===== config.mk =====
export PLATFORM = asap7
export DESIGN_NAME = alu_issue_stage_flat
export DESIGN_NICKNAME = d
export VERILOG_FILES = /design/src/rtl/alu_issue_stage_if.sv /design/src/rtl/alu_issue_stage.sv /design/src/flat_wrapper.sv
export SDC_FILE = /design/constraint.sdc
export NUM_CORES = 1
export LEC_CHECK = 0
export BUFFER_PORTS_ARGS = -buffer_cell BUFx2_ASAP7_75t_R
export CAP_MARGIN = 15
export CORE_MARGIN = 1.5
export CORE_UTILIZATION = 25
export CORNER = WC
export DETAILED_ROUTE_END_ITERATION = 12
export HOLD_SLACK_MARGIN = 6.0
export SETUP_SLACK_MARGIN = 2.0
export SYNTH_ARGS = -nofsm -noshare
export SYNTH_HDL_FRONTEND = slang
export SYNTH_SLANG_ARGS = --single-unit

===== constraint.sdc =====
# times in ps, capacitances in fF
create_clock -name clk -period 570 [get_ports clk]
set_input_delay 114 -clock clk [delete_from_list [all_inputs] [get_ports clk]]
set_output_delay 114 -clock clk [all_outputs]
set_load 2 [all_outputs]

===== src/rtl/alu_issue_stage_if.sv =====
// rtl/alu_issue_stage_if.sv - request, ALU and result/status signals of the ALU issue stage
interface alu_issue_stage_if #(
    parameter int WIDTH = 4,
    parameter int CNT_W = 8
);
    // request channel
    logic             in_valid;
    logic             in_ready;
    logic [2:0]       in_op;
    logic [WIDTH-1:0] in_a;
    logic [WIDTH-1:0] in_b;

    // ALU side
    logic [WIDTH-1:0] alu_a;
    logic [WIDTH-1:0] alu_b;
    logic [2:0]       alu_op;
    logic [WIDTH-1:0] alu_result;
    logic             alu_zero;
    logic             alu_overflow;

    // result channel
    logic             out_valid;
    logic             out_ready;
    logic [2:0]       out_op;
    logic [WIDTH-1:0] out_result;
    logic             out_zero;
    logic             out_overflow;
    logic             out_illegal;

    // statistics
    logic             clr_stats;
    logic             sticky_ovf;
    logic [CNT_W-1:0] ovf_count;

    // environment side: issues requests, models the ALU, consumes results
    modport master (
        output in_valid, in_op, in_a, in_b,
        input  in_ready,
        input  alu_a, alu_b, alu_op,
        output alu_result, alu_zero, alu_overflow,
        input  out_valid, out_op, out_result, out_zero, out_overflow, out_illegal,
        output out_ready,
        output clr_stats,
        input  sticky_ovf, ovf_count
    );

    // issue stage side
    modport slave (
        input  in_valid, in_op, in_a, in_b,
        output in_ready,
        output alu_a, alu_b, alu_op,
        input  alu_result, alu_zero, alu_overflow,
        output out_valid, out_op, out_result, out_zero, out_overflow, out_illegal,
        input  out_ready,
        input  clr_stats,
        output sticky_ovf, ovf_count
    );
endinterface


===== src/rtl/alu_issue_stage.sv =====
// rtl/alu_issue_stage.sv - two-stage valid/ready pipeline around the combinational 4-bit ALU
module alu_issue_stage #(
    parameter int WIDTH = 4,
    parameter int CNT_W = 8
) (
    input  logic              clk,
    input  logic              reset,
    alu_issue_stage_if.slave  bus
);
    localparam logic [2:0] OP_ILLEGAL = 3'b101;

    // stage 1: accepted request, drives the ALU
    logic             s1_valid;
    logic [2:0]       s1_op;
    logic [WIDTH-1:0] s1_a;
    logic [WIDTH-1:0] s1_b;

    // stage 2: captured ALU outputs awaiting the consumer
    logic             s2_valid;
    logic [2:0]       s2_op;
    logic [WIDTH-1:0] s2_result;
    logic             s2_zero;
    logic             s2_ovf;
    logic             s2_illegal;

    logic             sticky_q;
    logic [CNT_W-1:0] ovf_cnt_q;

    logic s2_load;
    logic in_ready_int;
    logic in_fire;
    logic out_fire;
    logic s1_illegal;

    assign s2_load      = s1_valid && (!s2_valid || bus.out_ready);
    assign in_ready_int = !s1_valid || s2_load;
    assign in_fire      = bus.in_valid && in_ready_int;
    assign out_fire     = s2_valid && bus.out_ready;
    assign s1_illegal   = (s1_op == OP_ILLEGAL);

    assign bus.in_ready     = in_ready_int;
    assign bus.alu_a        = s1_a;
    assign bus.alu_b        = s1_b;
    assign bus.alu_op       = s1_op;
    assign bus.out_valid    = s2_valid;
    assign bus.out_op       = s2_op;
    assign bus.out_result   = s2_result;
    assign bus.out_zero     = s2_zero;
    assign bus.out_overflow = s2_ovf;
    assign bus.out_illegal  = s2_illegal;
    assign bus.sticky_ovf   = sticky_q;
    assign bus.ovf_count    = ovf_cnt_q;

    // stage 1: take a new request, or empty once its contents move to stage 2
    always_ff @(posedge clk) begin
        if (reset) begin
            s1_valid <= 1'b0;
            s1_op    <= '0;
            s1_a     <= '0;
            s1_b     <= '0;
        end else if (in_fire) begin
            s1_valid <= 1'b1;
            s1_op    <= bus.in_op;
            s1_a     <= bus.in_a;
            s1_b     <= bus.in_b;
        end else if (s2_load) begin
            s1_valid <= 1'b0;
        end
    end

    // stage 2: capture the ALU outputs (squashed for the unassigned op), hold until taken
    always_ff @(posedge clk) begin
        if (reset) begin
            s2_valid   <= 1'b0;
            s2_op      <= '0;
            s2_result  <= '0;
            s2_zero    <= 1'b0;
            s2_ovf     <= 1'b0;
            s2_illegal <= 1'b0;
        end else if (s2_load) begin
            s2_valid   <= 1'b1;
            s2_op      <= s1_op;
            s2_result  <= s1_illegal ? '0 : bus.alu_result;
            s2_zero    <= s1_illegal ? 1'b0 : bus.alu_zero;
            s2_ovf     <= s1_illegal ? 1'b0 : bus.alu_overflow;
            s2_illegal <= s1_illegal;
        end else if (out_fire) begin
            s2_valid   <= 1'b0;
        end
    end

    // overflow statistics on delivered results; an explicit clear takes priority
    always_ff @(posedge clk) begin
        if (reset || bus.clr_stats) begin
            sticky_q  <= 1'b0;
            ovf_cnt_q <= '0;
        end else if (out_fire && s2_ovf) begin
            sticky_q <= 1'b1;
            if (ovf_cnt_q != {CNT_W{1'b1}}) begin
                ovf_cnt_q <= ovf_cnt_q + CNT_W'(1);
            end
        end
    end
endmodule


===== src/flat_wrapper.sv =====
// flat-port wrapper written by rule: the top's interface ports become plain ports
module alu_issue_stage_flat 
#(
    parameter int WIDTH = 4,
    parameter int CNT_W = 8
)
  (clk, reset, bus_in_valid, bus_in_op, bus_in_a, bus_in_b, bus_in_ready, bus_alu_a, bus_alu_b, bus_alu_op, bus_alu_result, bus_alu_zero, bus_alu_overflow, bus_out_valid, bus_out_op, bus_out_result, bus_out_zero, bus_out_overflow, bus_out_illegal, bus_out_ready, bus_clr_stats, bus_sticky_ovf, bus_ovf_count);
  alu_issue_stage_if #(.WIDTH(WIDTH), .CNT_W(CNT_W)) bus_i ();
  input  logic clk;
  input  logic reset;
  input wire logic [$bits(bus_i.in_valid)-1:0] bus_in_valid;
  input wire logic [$bits(bus_i.in_op)-1:0] bus_in_op;
  input wire logic [$bits(bus_i.in_a)-1:0] bus_in_a;
  input wire logic [$bits(bus_i.in_b)-1:0] bus_in_b;
  output wire logic [$bits(bus_i.in_ready)-1:0] bus_in_ready;
  output wire logic [$bits(bus_i.alu_a)-1:0] bus_alu_a;
  output wire logic [$bits(bus_i.alu_b)-1:0] bus_alu_b;
  output wire logic [$bits(bus_i.alu_op)-1:0] bus_alu_op;
  input wire logic [$bits(bus_i.alu_result)-1:0] bus_alu_result;
  input wire logic [$bits(bus_i.alu_zero)-1:0] bus_alu_zero;
  input wire logic [$bits(bus_i.alu_overflow)-1:0] bus_alu_overflow;
  output wire logic [$bits(bus_i.out_valid)-1:0] bus_out_valid;
  output wire logic [$bits(bus_i.out_op)-1:0] bus_out_op;
  output wire logic [$bits(bus_i.out_result)-1:0] bus_out_result;
  output wire logic [$bits(bus_i.out_zero)-1:0] bus_out_zero;
  output wire logic [$bits(bus_i.out_overflow)-1:0] bus_out_overflow;
  output wire logic [$bits(bus_i.out_illegal)-1:0] bus_out_illegal;
  input wire logic [$bits(bus_i.out_ready)-1:0] bus_out_ready;
  input wire logic [$bits(bus_i.clr_stats)-1:0] bus_clr_stats;
  output wire logic [$bits(bus_i.sticky_ovf)-1:0] bus_sticky_ovf;
  output wire logic [$bits(bus_i.ovf_count)-1:0] bus_ovf_count;
  assign bus_i.in_valid = bus_in_valid;
  assign bus_i.in_op = bus_in_op;
  assign bus_i.in_a = bus_in_a;
  assign bus_i.in_b = bus_in_b;
  assign bus_in_ready = bus_i.in_ready;
  assign bus_alu_a = bus_i.alu_a;
  assign bus_alu_b = bus_i.alu_b;
  assign bus_alu_op = bus_i.alu_op;
  assign bus_i.alu_result = bus_alu_result;
  assign bus_i.alu_zero = bus_alu_zero;
  assign bus_i.alu_overflow = bus_alu_overflow;
  assign bus_out_valid = bus_i.out_valid;
  assign bus_out_op = bus_i.out_op;
  assign bus_out_result = bus_i.out_result;
  assign bus_out_zero = bus_i.out_zero;
  assign bus_out_overflow = bus_i.out_overflow;
  assign bus_out_illegal = bus_i.out_illegal;
  assign bus_i.out_ready = bus_out_ready;
  assign bus_i.clr_stats = bus_clr_stats;
  assign bus_sticky_ovf = bus_i.sticky_ovf;
  assign bus_ovf_count = bus_i.ovf_count;
  alu_issue_stage #(.WIDTH(WIDTH), .CNT_W(CNT_W)) u_core (.clk(clk), .reset(reset), .bus(bus_i));
endmodule

==> flow_summary.html, run 1 <==
<table>
<tr><th>Metric</th><th>Value</th></tr>
<tr><th colspan="2">Status</th></tr>
<tr><td>Result of the run</td><td>finished, final reports clean</td></tr>
<tr><th colspan="2">STA</th></tr>
<tr><td>Final Worst Setup Slack</td><td>89.87 ps</td></tr>
<tr><td>Final-layout setup total negative slack</td><td>0 ps</td></tr>
<tr><td>Hold Fails Final Rpt</td><td>0</td></tr>
<tr><td>Relative max-transition margin</td><td>about two fifths</td></tr>
<tr><td>Hold Slack</td><td>slightly above 50 ps</td></tr>
<tr><td>Unrepaired setup endpoints after global routing</td><td>no</td></tr>
<tr><td>Clk_skew</td><td>8.896 ps</td></tr>
<tr><td>Worst Tran Pin Value</td><td>197.7 ps</td></tr>
<tr><td>Post-layout minimum cycle time</td><td>480.1 ps</td></tr>
<tr><td>Max Freq</td><td>2083 MHz</td></tr>
<tr><td>Number of max-slew violations in the final report</td><td>0</td></tr>
<tr><td>Final clock period utilization by the worst path</td><td>around 84%</td></tr>
<tr><td>Final Setup Violations</td><td>0</td></tr>
<tr><th colspan="2">Detailed routing</th></tr>
<tr><td>Via density</td><td>5.280</td></tr>
<tr><td>Drt initial violations</td><td>17</td></tr>
<tr><td>Post-route ant nets</td><td>0</td></tr>
<tr><td>Wire length the detailed router placed on M2</td><td>184 µm</td></tr>
<tr><td>M4 layer wire length in the routed design</td><td>51 µm</td></tr>
<tr><td>Total wire length</td><td>457 µm</td></tr>
<tr><td>Average detailed-routed wire length per instance</td><td>1.598 µm</td></tr>
<tr><td>DRC Markers</td><td>0</td></tr>
<tr><td>M3 wire len</td><td>195 µm</td></tr>
<tr><td>First-pass DRT Iterations</td><td>3</td></tr>
<tr><td>Count of vias placed by the detailed router</td><td>between 1.5k and 2k</td></tr>
<tr><th colspan="2">Pwr</th></tr>
<tr><td>Power per cell area</td><td>4429 nW/µm²</td></tr>
<tr><td>Total Power Consumption</td><td>0.0001178 W</td></tr>
<tr><td>Static Leakage</td><td>330.7 nW</td></tr>
<tr><td>Worst vdd ir</td><td>1.106 mV</td></tr>
<tr><th colspan="2">Critical path</th></tr>
<tr><td>Arrival time worst endpoint</td><td>around 370 ps</td></tr>
<tr><td>Crit path required time</td><td>456 ps</td></tr>
<tr><td>Kind of critical path</td><td>reg -&gt; out</td></tr>
<tr><td>Source of the worst register-to-register timing path</td><td>u_core.s1_valid</td></tr>
<tr><td>Kind of launch point of the worst setup path</td><td>flip-flop</td></tr>
<tr><td>Crit path capture type</td><td>output port</td></tr>
<tr><td>Max Fanout on Critical Path</td><td>14</td></tr>
<tr><td>Terminus of the critical flop-to-flop path</td><td>u_core.bus.alu_op[0]</td></tr>
<tr><td>FF-to-FF setup slack</td><td>167 ps</td></tr>
<tr><td>FF-to-FF path depth</td><td>3</td></tr>
<tr><th colspan="2">Synthesis</th></tr>
<tr><td>Register bit total from synthesis</td><td>32</td></tr>
<tr><td>Post-synthesis average cell area</td><td>about 0.12 µm²</td></tr>
<tr><td>Largest cells by area after synthesis</td><td>DFFHQNx1, OA211x2, INVx1</td></tr>
<tr><td>Top cell type's share of synthesized area</td><td>43.13%</td></tr>
<tr><td>Net Count, Synth</td><td>203</td></tr>
<tr><td>Netlist cell types</td><td>19</td></tr>
<tr><td>Number of warnings printed during yosys synthesis</td><td>1</td></tr>
<tr><td>Proportion of synthesized chip area in sequential cells</td><td>between 40% and 50%</td></tr>
<tr><td>Cells after Synth</td><td>181</td></tr>
<tr><td>Mapped Area</td><td>21.64 µm²</td></tr>
<tr><td>Post-synth top area cell</td><td>DFFHQNx1</td></tr>
<tr><th colspan="2">Floorplan</th></tr>
<tr><td>Die Span X</td><td>between 10 and 15 µm</td></tr>
<tr><td>Area of the core region</td><td>between 80 and 90 µm²</td></tr>
<tr><td>Number of rows created at floorplan</td><td>34</td></tr>
<tr><td>Number of top-level design ports</td><td>54</td></tr>
<tr><td>Initial Util</td><td>roughly a quarter</td></tr>
<tr><td>Die area</td><td>151.4 µm²</td></tr>
<tr><td>Die height</td><td>12.30 µm</td></tr>
<tr><th colspan="2">Clock network</th></tr>
<tr><td>Post-CTS setup-driven buffer insertion count</td><td>0</td></tr>
<tr><td>Root buffer selected by CTS</td><td>BUFx2</td></tr>
<tr><td>Later-pin clock latency in the skew report</td><td>78 ps</td></tr>
<tr><td>CTS max path bufs</td><td>2</td></tr>
<tr><td>Clk pin slew, worst setup/hold paths</td><td>50 ps</td></tr>
<tr><td>Clock sink total</td><td>32</td></tr>
<tr><td>CTS H-tree lvls</td><td>2</td></tr>
<tr><td>CTS tree</td><td>done</td></tr>
<tr><td>Number of CTS-inserted buffers</td><td>5</td></tr>
<tr><td># hold bufs at CTS</td><td>0</td></tr>
<tr><td># resized after CTS</td><td>0</td></tr>
<tr><th colspan="2">Job</th></tr>
<tr><td>Max-cap violations</td><td>0</td></tr>
<tr><th colspan="2">Placement</th></tr>
<tr><td>Number of I/O port buffers</td><td>53</td></tr>
<tr><td>Global placer's final weighted congestion</td><td>roughly 0.5</td></tr>
<tr><td>Placement Setup Slack</td><td>138.9 ps</td></tr>
<tr><td>Hpwl dp</td><td>366.3 µm</td></tr>
<tr><th colspan="2">Worst hold path</th></tr>
<tr><td>Worst Hold Launch</td><td>reset</td></tr>
<tr><td>Hold Path Sink</td><td>u_core.s1_valid</td></tr>
<tr><td>Worst hold-check path type</td><td>in -&gt; reg</td></tr>
<tr><td>Cell depth of the worst hold path</td><td>2</td></tr>
<tr><th colspan="2">Final layout</th></tr>
<tr><td>Fillcell total</td><td>~440</td></tr>
<tr><td>Total area of multi-input combinational cells</td><td>8.733 µm²</td></tr>
<tr><td>Area growth from synthesis to final layout</td><td>22.98%</td></tr>
<tr><td>Number of diodes added for antenna fixing</td><td>0</td></tr>
<tr><td>Fraction of final layout cells sized beyond drive strength 1</td><td>44.50%</td></tr>
<tr><td>Storage cell area</td><td>a little over 9 µm²</td></tr>
<tr><td>Post-layout nets</td><td>~240</td></tr>
<tr><th colspan="2">GRT</th></tr>
<tr><td>Overall global routing resource usage</td><td>3.746%</td></tr>
<tr><td>Sum of overflow across all layers after global routing</td><td>0</td></tr>
<tr><td>Vias in the first global route</td><td>1487</td></tr>
<tr><td>Wire length of the first global-routing pass</td><td>710 µm</td></tr>
<tr><td>Maximum number of pins on one net before global-route repair</td><td>23</td></tr>
</table>
==> through the flow <==
step                      util (%)  cell area, µm²  std cells
after global placement       29.94           25.53        278
after detailed placement     29.94           25.53        278
after global routing         31.21           26.61        286
final                        31.21           26.61        286
after CTS                    31.21           26.61        286
after floorplan                  -           21.64        181
==> state kept, by name, indices dropped and copies added, names as in the netlist <==
name                     flops
u_core.bus.alu_b             4
u_core.bus.out_overflow      1
u_core.bus.out_op            3
u_core.bus.alu_a             4
u_core.bus.out_result        4
u_core.bus.out_illegal       1
u_core.bus.sticky_ovf        1
u_core.bus.out_zero          1
u_core.s1_valid              1
u_core.bus.alu_op            3
u_core.bus.ovf_count         8
u_core.bus.out_valid         1
==> metal layers <==
layer / track usage [%] / share of wire, %
M2: 7.520 / 40
M3: 6.747 / 43
M4: 2.700 / 11
M5: 1.526 / 5.5
M6: 0 / 0
M7: 0 / 0
==> power by group <==
group,internal [W],switching (W)
Sequential,0.0000547,0.00000106
Combinational,0.00000820,0.00000748
Clock,0.0000271,0.0000190
Total,0.0000900,0.0000275
==> worst max path at each step <==
| stage | start | to | cells after the start |
|---|---|---|---|
| 2_1_floorplan | u_core.bus.ovf_count[0] | u_core.bus.ovf_count[1] | 5 |
| 4_1_cts | u_core.s1_valid | bus_in_ready | 2 |
| 3_3_place_gp | bus_out_ready | u_core.bus.alu_b[2] | 4 |
| 6_report | u_core.s1_valid | bus_in_ready | 2 |
| 5_1_grt | u_core.s1_valid | bus_in_ready | 2 |
| 3_5_place_dp | bus_out_ready | u_core.bus.alu_b[2] | 4 |
==> cell usage in the layout (no fill, tap or decap) <==
cell type  netlist  routed
AND3x1           9       9
OA211x2         18      18
BUFx2           14      58
AO21x1          13      13
INVx3            0       1
NOR3x1           1       1
DFFHQNx1        32      32
OR3x1           11      11
INVx1           37      37
BUFx24           0       1
BUFx10           0       1
NOR2x1           5       5
OA21x2           9       9
AOI211x1         1       1
OAI21x1          3       3
NAND2x1          3       3
OR4x1            3       3
AND2x2           6       6
AOI21x1          3       3
OR2x2            3       3
==> worst max-delay path: stages (launching register included) <==
cell and delay (ps):
DFFHQNx1 115, OR3x1 108, BUFx2 62
==> logic make-up after synthesis <==
| kind of cell | count (synthesis) | share of synthesized area [%] |
|---|---|---|
| AND/OR/NAND/NOR | 41 | 17.12 |
| AO/OA/AOI/OAI | 47 | 23.25 |
| flip-flops | 32 | 43.13 |
| buffers and inverters | 61 | 16.51 |
==> synthesized netlist by cell type, drive strengths merged <==
cell type	count
DFFHQN	32
OR2	3
NOR3	1
NOR2	5
INV	37
OR3	11
AOI21	3
AOI211	1
NAND2	3
AND3	9
OAI21	3
OR4	3
OA211	18
AND2	6
AO21	13
BUF	24
OA21	9
==> layout make-up <==
| type | instances | share of cell area (%) |
|---|---|---|
| inverter | 37 | 6.082 |
| tap | 68 | 7.452 |
| timing repair buffer | 53 | 14.52 |
| clock buffer | 7 | 3.781 |
| multi-input combinational | 88 | 32.82 |
| clock inverter | 1 | 0.2740 |
| sequential | 32 | 35.07 |
Power figures use the tool's default switching activity.
==> run 2, diff against run 1 <==
ABC_AREA = 1   (was default)
clock period = 398 ps   (was 570 ps; I/O delays follow)
==> flow_summary.html, run 2 <==
<table>
<tr><th>Metric</th><th>Value</th></tr>
<tr><th colspan="2">Synthesis</th></tr>
<tr><td>Cells after Synth</td><td>186 (+2.8%)</td></tr>
<tr><td>Proportion of synthesized chip area in sequential cells</td><td>39.85% (-3.3 points)</td></tr>
<tr><td>Post-synth top area cell</td><td>DFFHQNx1</td></tr>
<tr><td>Post-synthesis average cell area</td><td>0.1259 µm² (+5.3%)</td></tr>
<tr><td>Number of warnings printed during yosys synthesis</td><td>1 (unchanged)</td></tr>
<tr><td>Top flip-flop cell by instance count after synthesis</td><td>DFFHQNx1</td></tr>
<tr><td>Top post-synthesis cells by count</td><td>INVx1, DFFHQNx1, AOI21x1</td></tr>
<tr><td>Register bit total from synthesis</td><td>32 (unchanged)</td></tr>
<tr><td>Fraction of synthesis flops using an asynchronous set or reset pin</td><td>0% (unchanged)</td></tr>
<tr><td>Most used standard cell by instance count after synthesis</td><td>INVx1</td></tr>
<tr><td>Net Count, Synth</td><td>208 (+2.5%)</td></tr>
<tr><td>Netlist cell types</td><td>24 (+5)</td></tr>
<tr><td>Top cell type's share of synthesized area</td><td>39.85% (-3.3 points)</td></tr>
<tr><td>Largest cells by area after synthesis</td><td>DFFHQNx1, AOI21x1, OA21x2</td></tr>
<tr><td>Mapped Area</td><td>23.42 µm² (+8.2%)</td></tr>
<tr><th colspan="2">Final layout</th></tr>
<tr><td>Storage cell area</td><td>9.331 µm² (unchanged)</td></tr>
<tr><td>Fillcell total</td><td>472 (+8.5%)</td></tr>
<tr><td>Area growth from synthesis to final layout</td><td>25.84%</td></tr>
<tr><td>Post-route cell area</td><td>29.47 µm² (+11%)</td></tr>
<tr><td>Fraction of final layout cells sized beyond drive strength 1</td><td>42.21% (-2.3 points)</td></tr>
<tr><td>Max reg flops</td><td>8 (unchanged)</td></tr>
<tr><td>Number of diodes added for antenna fixing</td><td>0 (unchanged)</td></tr>
<tr><td>Most common library cell in the layout ignoring fill and taps</td><td>BUFx2</td></tr>
<tr><td>Highest-count cells in the layout ignoring fill and taps</td><td>BUFx2, INVx1, DFFHQNx1</td></tr>
<tr><td>Final cell utilization of the core</td><td>32.44% (+1.2 points)</td></tr>
<tr><td>Post-layout nets</td><td>265 (+11%)</td></tr>
<tr><td>Fin cells</td><td>314 (+9.8%)</td></tr>
<tr><td>Total area of multi-input combinational cells</td><td>11.14 µm² (+28%)</td></tr>
<tr><th colspan="2">Critical path</th></tr>
<tr><td>Arrival time worst endpoint</td><td>284 ps (-82 ps)</td></tr>
<tr><td>Kind of critical path</td><td>reg -&gt; out</td></tr>
<tr><td>Max Fanout on Critical Path</td><td>4 (-10)</td></tr>
<tr><td>Crit path required time</td><td>318 ps (-138 ps)</td></tr>
<tr><td>Kind of launch point of the worst setup path</td><td>flip-flop</td></tr>
<tr><td>Crit path capture type</td><td>output port</td></tr>
<tr><th colspan="2">Detailed routing</th></tr>
<tr><td>First-pass DRT Iterations</td><td>4 (+1)</td></tr>
<tr><td>Drt initial violations</td><td>3 (-14)</td></tr>
<tr><td>Total wire length</td><td>451 µm (-1.3%)</td></tr>
<tr><td>Post-route ant nets</td><td>0 (unchanged)</td></tr>
<tr><td>Count of vias placed by the detailed router</td><td>1548 (+2.5%)</td></tr>
<tr><td>DRC Markers</td><td>0 (unchanged)</td></tr>
<tr><td>Via density</td><td>4.930 (-6.6%)</td></tr>
<tr><td>Average detailed-routed wire length per instance</td><td>1.436 µm (-10%)</td></tr>
<tr><th colspan="2">Placement</th></tr>
<tr><td>Global placer's final weighted congestion</td><td>0.5297 (+5.7%)</td></tr>
<tr><td>Hpwl dp</td><td>381.5 µm (+4.1%)</td></tr>
<tr><td>Post-detailed-placement cell area</td><td>28.75 µm² (+13%)</td></tr>
<tr><td>Number of placed instances with taps included</td><td>306 (+10%)</td></tr>
<tr><td>Number of I/O port buffers</td><td>53 (unchanged)</td></tr>
<tr><th colspan="2">Clock network</th></tr>
<tr><td>CTS max path bufs</td><td>2 (unchanged)</td></tr>
<tr><td>Later-pin clock latency in the skew report</td><td>76 ps (-2 ps)</td></tr>
<tr><td>Clk pin slew, worst setup/hold paths</td><td>51 ps (about the same)</td></tr>
<tr><td>CTS H-tree lvls</td><td>2 (unchanged)</td></tr>
<tr><td>CTS tree</td><td>done</td></tr>
<tr><td>Clock sink total</td><td>32 (unchanged)</td></tr>
<tr><td># resized after CTS</td><td>0 (unchanged)</td></tr>
<tr><td># hold bufs at CTS</td><td>0 (unchanged)</td></tr>
<tr><td>Number of CTS-inserted buffers</td><td>5 (unchanged)</td></tr>
<tr><td>Root buffer selected by CTS</td><td>BUFx2</td></tr>
<tr><td>Post-CTS setup-driven buffer insertion count</td><td>0 (unchanged)</td></tr>
<tr><th colspan="2">Floorplan</th></tr>
<tr><td>Number of rows created at floorplan</td><td>35 (+2.9%)</td></tr>
<tr><td>Die area</td><td>160.7 µm² (+6.2%)</td></tr>
<tr><td>Die Span X</td><td>12.68 µm (+3.0%)</td></tr>
<tr><td>Area of the core region</td><td>90.83 µm² (+6.5%)</td></tr>
<tr><td>Initial Util</td><td>25.78% (+0.40 points)</td></tr>
<tr><td>Die height</td><td>12.68 µm (+3.0%)</td></tr>
<tr><td>Number of top-level design ports</td><td>54 (unchanged)</td></tr>
<tr><th colspan="2">Pwr</th></tr>
<tr><td>Power per cell area</td><td>5132 nW/µm² (+16%)</td></tr>
<tr><td>Worst vdd ir</td><td>1.301 mV (+18%)</td></tr>
<tr><td>Static Leakage</td><td>343.8 nW (+4.0%)</td></tr>
<tr><th colspan="2">GRT</th></tr>
<tr><td>GR peak layer</td><td>M2</td></tr>
<tr><td>M2 Resource Use GR</td><td>7.535% (+0.015 points)</td></tr>
<tr><td>Sum of overflow across all layers after global routing</td><td>0 (unchanged)</td></tr>
<tr><td>Overall global routing resource usage</td><td>3.626% (-0.12 points)</td></tr>
<tr><td>Wire length of the first global-routing pass</td><td>748 µm (+5.4%)</td></tr>
<tr><td>Vias in the first global route</td><td>1536 (+3.3%)</td></tr>
<tr><td>M3 layer usage reported by global route</td><td>6.019% (-0.73 points)</td></tr>
<tr><td>Maximum number of pins on one net before global-route repair</td><td>23 (unchanged)</td></tr>
<tr><td>M4 global-route usage</td><td>2.932% (+0.23 points)</td></tr>
<tr><th colspan="2">STA</th></tr>
<tr><td>Clk_skew</td><td>8.507 ps (-0.3895 ps)</td></tr>
<tr><td>Max Freq</td><td>between 2000 and 3000 MHz</td></tr>
<tr><td>Post-layout minimum cycle time</td><td>between 300 and 400 ps</td></tr>
<tr><td>Final clock period utilization by the worst path</td><td>91.39%</td></tr>
<tr><td>Worst Tran Pin Value</td><td>100.1 ps (-97.59 ps)</td></tr>
<tr><td>Relative max-transition margin</td><td>68.71% (+30 points)</td></tr>
<tr><td>Number of max-slew violations in the final report</td><td>0 (unchanged)</td></tr>
<tr><td>Final Setup Violations</td><td>0 (unchanged)</td></tr>
<tr><td>Unrepaired setup endpoints after global routing</td><td>no</td></tr>
<tr><td>Hold Fails Final Rpt</td><td>0 (unchanged)</td></tr>
<tr><td>Final-layout setup total negative slack</td><td>0 ps (unchanged)</td></tr>
<tr><th colspan="2">Status</th></tr>
<tr><td>Result of the run</td><td>finished, final reports clean</td></tr>
<tr><th colspan="2">Worst hold path</th></tr>
<tr><td>Worst hold-check path type</td><td>in -&gt; reg</td></tr>
<tr><th colspan="2">Job</th></tr>
<tr><td>Max-cap violations</td><td>0 (unchanged)</td></tr>
</table>
run 2: through the flow:
| stage | hold WS [ps] | power, W | worst slack [ps] |
|---|---|---|---|
| 3_3_place_gp | 87.69 | 0.0001081 | 51.50 |
| 3_5_place_dp | 86.61 | 0.0001082 | 44.68 |
| 6_report | 31.37 | 0.0001512 | 34.26 |
| 5_1_grt | 24.63 | 0.0001569 | 16.34 |
| 2_1_floorplan | 82.97 | 0.0001009 | 84.03 |
| 4_1_cts | 27.27 | 0.0001533 | 29.47 |
run 2: power breakdown:
group,leakage (nW),switching (W),internal [W]
Combinational,247,0.0000137,0.0000109
Sequential,86.3,0.00000127,0.0000784
Clock,11.0,0.0000256,0.0000210
Total,344,0.0000405,0.000110
run 2: path summary, 6_finish.rpt:
path | start | endpoint | slack, ps | cells past startpoint
min | bus_alu_overflow | u_core.bus.out_overflow | 31 | 3
max reg2reg | u_core.bus.ovf_count[0] | u_core.bus.ovf_count[0] | 65 | 5
max | u_core.bus.ovf_count[4] | bus_ovf_count[4] | 34 | 2
min reg2reg | u_core.bus.out_illegal | u_core.bus.out_illegal | 86 | 1
run 2: layout make-up:
cell class / count / area share (%)
Clock buffer: 7 / 2.177
Clock inverter: 1 / 0.2474
Inverter: 49 / 7.571
Multi-Input combinational cell: 100 / 37.80
Sequential cell: 32 / 31.67
Tap cell: 70 / 6.927
Timing Repair Buffer: 55 / 13.61
run 2: cell families (layout without fill, tap and decap cells):
| logic type | Yosys count | count (layout) | share of synthesized area [%] |
|---|---|---|---|
| buf+inv | 54 | 112 | 12.58 |
| compound gates | 51 | 51 | 24.28 |
| simple gates | 47 | 47 | 21.92 |
| flops | 32 | 32 | 39.85 |
| xor+xnor | 2 | 2 | 1.370 |
run 2: critical path, stage by stage (launching register included):
cell      delay [ps]
DFFHQNx1         112
INVx1             51
BUFx2             46
run 2: per-layer routing:
layer | vias up | wire [µm]
M1 | 676 | -
M2 | 765 | 180
M3 | 77 | 183
M4 | 30 | 62
M5 | 0 | 24
M6 | 0 | 0
M7 | - | 0
==> run 3, diff against run 2 <==
CORE_ASPECT_RATIO = 0.6   (was default)
==> flow_summary.html, run 3 (same netlist as run 2, synthesis figures left out) <==
<table>
<tr><th>Metric</th><th>Value</th></tr>
<tr><th colspan="2">Detailed routing</th></tr>
<tr><td>Drt initial violations</td><td>27 (+24)</td></tr>
<tr><td>Via density</td><td>5.341 (+8.3%)</td></tr>
<tr><td>Post-route ant nets</td><td>0 (unchanged)</td></tr>
<tr><td>First-pass DRT Iterations</td><td>2 (-2)</td></tr>
<tr><td>Average detailed-routed wire length per instance</td><td>1.592 µm (+11%)</td></tr>
<tr><td>DRC Markers</td><td>0 (unchanged)</td></tr>
<tr><td>Count of vias placed by the detailed router</td><td>1597 (+3.2%)</td></tr>
<tr><td>Total wire length</td><td>476 µm (+5.5%)</td></tr>
<tr><th colspan="2">Critical path</th></tr>
<tr><td>Max stage delay cell, worst path</td><td>DFFHQNx1</td></tr>
<tr><td>FF-to-FF path depth</td><td>5 (unchanged)</td></tr>
<tr><td>Crit path required time</td><td>318 ps (about the same)</td></tr>
<tr><td>Family of cells with the greatest summed delay on the critical path</td><td>flip-flops</td></tr>
<tr><td>Chain of cells forming the critical path</td><td>INVx1, BUFx2</td></tr>
<tr><td>Source of the worst register-to-register timing path</td><td>u_core.bus.ovf_count[0]</td></tr>
<tr><td>Terminus of the critical flop-to-flop path</td><td>u_core.bus.ovf_count[5]</td></tr>
<tr><td>Max incr delay on CP</td><td>107 ps (-5 ps)</td></tr>
<tr><td>Crit path capture type</td><td>output port</td></tr>
<tr><td>Kind of critical path</td><td>reg -&gt; out</td></tr>
<tr><td>Arrival time worst endpoint</td><td>284 ps (about the same)</td></tr>
<tr><td>Max Fanout on Critical Path</td><td>4 (unchanged)</td></tr>
<tr><td>WP depth</td><td>2 (unchanged)</td></tr>
<tr><td>FF-to-FF setup slack</td><td>68 ps (+3 ps)</td></tr>
<tr><td>Sum of buffers and inverters on the critical path</td><td>2 (unchanged)</td></tr>
<tr><td>Kind of launch point of the worst setup path</td><td>flip-flop</td></tr>
<tr><th colspan="2">Final layout</th></tr>
<tr><td>Most common library cell in the layout ignoring fill and taps</td><td>BUFx2</td></tr>
<tr><td>Post-layout nets</td><td>266 (+0.38%)</td></tr>
<tr><td>Total area of multi-input combinational cells</td><td>11.14 µm² (unchanged)</td></tr>
<tr><td>Fin cells</td><td>299 (-4.8%)</td></tr>
<tr><td>Fillcell total</td><td>431 (-8.7%)</td></tr>
<tr><td>Number of diodes added for antenna fixing</td><td>0 (unchanged)</td></tr>
<tr><td>Fraction of final layout cells sized beyond drive strength 1</td><td>42.45% (+0.24 points)</td></tr>
<tr><td>Max reg flops</td><td>8 (unchanged)</td></tr>
<tr><td>Post-route cell area</td><td>29.85 µm² (+1.3%)</td></tr>
<tr><td>Highest-count cells in the layout ignoring fill and taps</td><td>BUFx2, INVx1, DFFHQNx1</td></tr>
<tr><td>Area growth from synthesis to final layout</td><td>27.46%</td></tr>
<tr><td>Storage cell area</td><td>9.331 µm² (unchanged)</td></tr>
<tr><th colspan="2">STA</th></tr>
<tr><td>Final-layout setup total negative slack</td><td>0 ps (unchanged)</td></tr>
<tr><td>Max Freq</td><td>2748 MHz (about the same)</td></tr>
<tr><td>Worst Tran Pin Value</td><td>100.3 ps (+0.2111 ps)</td></tr>
<tr><td>Post-layout minimum cycle time</td><td>363.9 ps (+0.1971 ps)</td></tr>
<tr><td>Clk_skew</td><td>5.353 ps (-3.154 ps)</td></tr>
<tr><td>Number of max-slew violations in the final report</td><td>0 (unchanged)</td></tr>
<tr><td>Relative max-transition margin</td><td>68.64% (about the same)</td></tr>
<tr><td>Final clock period utilization by the worst path</td><td>91.44% (about the same)</td></tr>
<tr><td>Final Setup Violations</td><td>0 (unchanged)</td></tr>
<tr><td>Unrepaired setup endpoints after global routing</td><td>no</td></tr>
<tr><td>Hold Slack</td><td>30.31 ps (-1.067 ps)</td></tr>
<tr><td>Hold Fails Final Rpt</td><td>0 (unchanged)</td></tr>
<tr><th colspan="2">GRT</th></tr>
<tr><td>Sum of overflow across all layers after global routing</td><td>0 (unchanged)</td></tr>
<tr><td>M3 layer usage reported by global route</td><td>4.886% (-1.1 points)</td></tr>
<tr><td>Maximum number of pins on one net before global-route repair</td><td>23 (unchanged)</td></tr>
<tr><td>M4 global-route usage</td><td>3.294% (+0.36 points)</td></tr>
<tr><td>GR peak layer</td><td>M2</td></tr>
<tr><td>Overall global routing resource usage</td><td>3.731% (+0.11 points)</td></tr>
<tr><td>Wire length of the first global-routing pass</td><td>756 µm (+1.1%)</td></tr>
<tr><td>M2 Resource Use GR</td><td>8.963% (+1.4 points)</td></tr>
<tr><td>Vias in the first global route</td><td>1499 (-2.4%)</td></tr>
<tr><th colspan="2">Clock network</th></tr>
<tr><td># hold bufs at CTS</td><td>0 (unchanged)</td></tr>
<tr><td>Later-pin clock latency in the skew report</td><td>81 ps (+5 ps)</td></tr>
<tr><td>Clock sink total</td><td>32 (unchanged)</td></tr>
<tr><td>Post-CTS setup-driven buffer insertion count</td><td>0 (unchanged)</td></tr>
<tr><td>Number of CTS-inserted buffers</td><td>5 (unchanged)</td></tr>
<tr><td>CTS max path bufs</td><td>2 (unchanged)</td></tr>
<tr><td>CTS H-tree lvls</td><td>2 (unchanged)</td></tr>
<tr><td>Clk pin slew, worst setup/hold paths</td><td>36 ps (-14 ps)</td></tr>
<tr><td>CTS tree</td><td>done</td></tr>
<tr><td>Root buffer selected by CTS</td><td>BUFx4</td></tr>
<tr><td># resized after CTS</td><td>0 (unchanged)</td></tr>
<tr><th colspan="2">Worst hold path</th></tr>
<tr><td>Hold Path Sink</td><td>u_core.bus.out_result[1]</td></tr>
<tr><td>Cell depth of the worst hold path</td><td>3 (unchanged)</td></tr>
<tr><td>Worst hold-check path type</td><td>in -&gt; reg</td></tr>
<tr><td>Worst Hold Launch</td><td>bus_alu_result[1]</td></tr>
<tr><th colspan="2">Floorplan</th></tr>
<tr><td>Initial Util</td><td>25.75% (-0.029 points)</td></tr>
<tr><td>Die area</td><td>162.6 µm² (+1.2%)</td></tr>
<tr><td>Number of rows created at floorplan</td><td>27 (-23%)</td></tr>
<tr><td>Number of top-level design ports</td><td>54 (unchanged)</td></tr>
<tr><td>Area of the core region</td><td>90.94 µm² (+0.11%)</td></tr>
<tr><td>Die height</td><td>10.50 µm (-17%)</td></tr>
<tr><td>Die Span X</td><td>15.49 µm (+22%)</td></tr>
<tr><th colspan="2">Placement</th></tr>
<tr><td>Hpwl dp</td><td>387.9 µm (+1.7%)</td></tr>
<tr><td>Number of placed instances with taps included</td><td>291 (-4.9%)</td></tr>
<tr><td>Post-detailed-placement cell area</td><td>28.36 µm² (-1.4%)</td></tr>
<tr><td>Number of I/O port buffers</td><td>53 (unchanged)</td></tr>
<tr><td>Global placer's final weighted congestion</td><td>0.5344 (+0.89%)</td></tr>
<tr><th colspan="2">Status</th></tr>
<tr><td>Result of the run</td><td>finished, final reports clean</td></tr>
<tr><th colspan="2">Pwr</th></tr>
<tr><td>Power per cell area</td><td>6497 nW/µm² (+27%)</td></tr>
<tr><td>Worst vdd ir</td><td>1.904 mV (+46%)</td></tr>
<tr><td>Static Leakage</td><td>363.6 nW (+5.8%)</td></tr>
<tr><th colspan="2">Job</th></tr>
<tr><td>Max-cap violations</td><td>0 (unchanged)</td></tr>
</table>
## run 3: how the worst max path moves through the flow
stage	slack, ps	start	end
CTS	29	u_core.bus.out_valid	bus_in_ready
global route	21	u_core.bus.out_valid	bus_in_ready
floorplan	84	u_core.bus.ovf_count[0]	u_core.bus.ovf_count[0]
detailed placement	57	bus_out_ready	u_core.bus.out_result[2]
finish	34	u_core.bus.ovf_count[4]	bus_ovf_count[4]
global placement	63	bus_out_ready	u_core.bus.out_op[0]
## run 3: final cells by class
type	instances	share of cell area, %
Sequential cell	32	31.27
Multi-Input combinational cell	100	37.32
Clock inverter	1	0.3420
Tap cell	54	5.276
Clock buffer	7	4.641
Inverter	49	7.474
Timing Repair Buffer	56	13.68
## run 3: where the power goes
group          total (W)  switching (W)  leakage [nW]  internal [W]
sequential     0.0000800     0.00000129          86.3     0.0000786
clock          0.0000887      0.0000302          29.8     0.0000584
combinational  0.0000252      0.0000139           248     0.0000110
total           0.000194      0.0000455           364      0.000148
## run 3: tightest hold or removal path: cells and delay by family
kind / cells / cell delay, ps
buf+inv: 1 / 24
simple gates: 1 / 18
compound gates: 1 / 14
## run 3: metrics by stage
step                utilization (%)  setup slack (ps)  total power, W
floorplan                         -             84.03       0.0001009
global placement              31.18             63.34       0.0001084
detailed placement            31.18             56.66       0.0001084
CTS                           32.82             29.48       0.0001960
global route                  32.82             20.87       0.0001998
finish                        32.82             34.06       0.0001939
## run 3: routing by layer
metal,routed length [µm],up-vias
M7,0,-
M6,0,0
M5,24,0
M4,64,34
M3,159,78
M2,228,807
M1,-,678
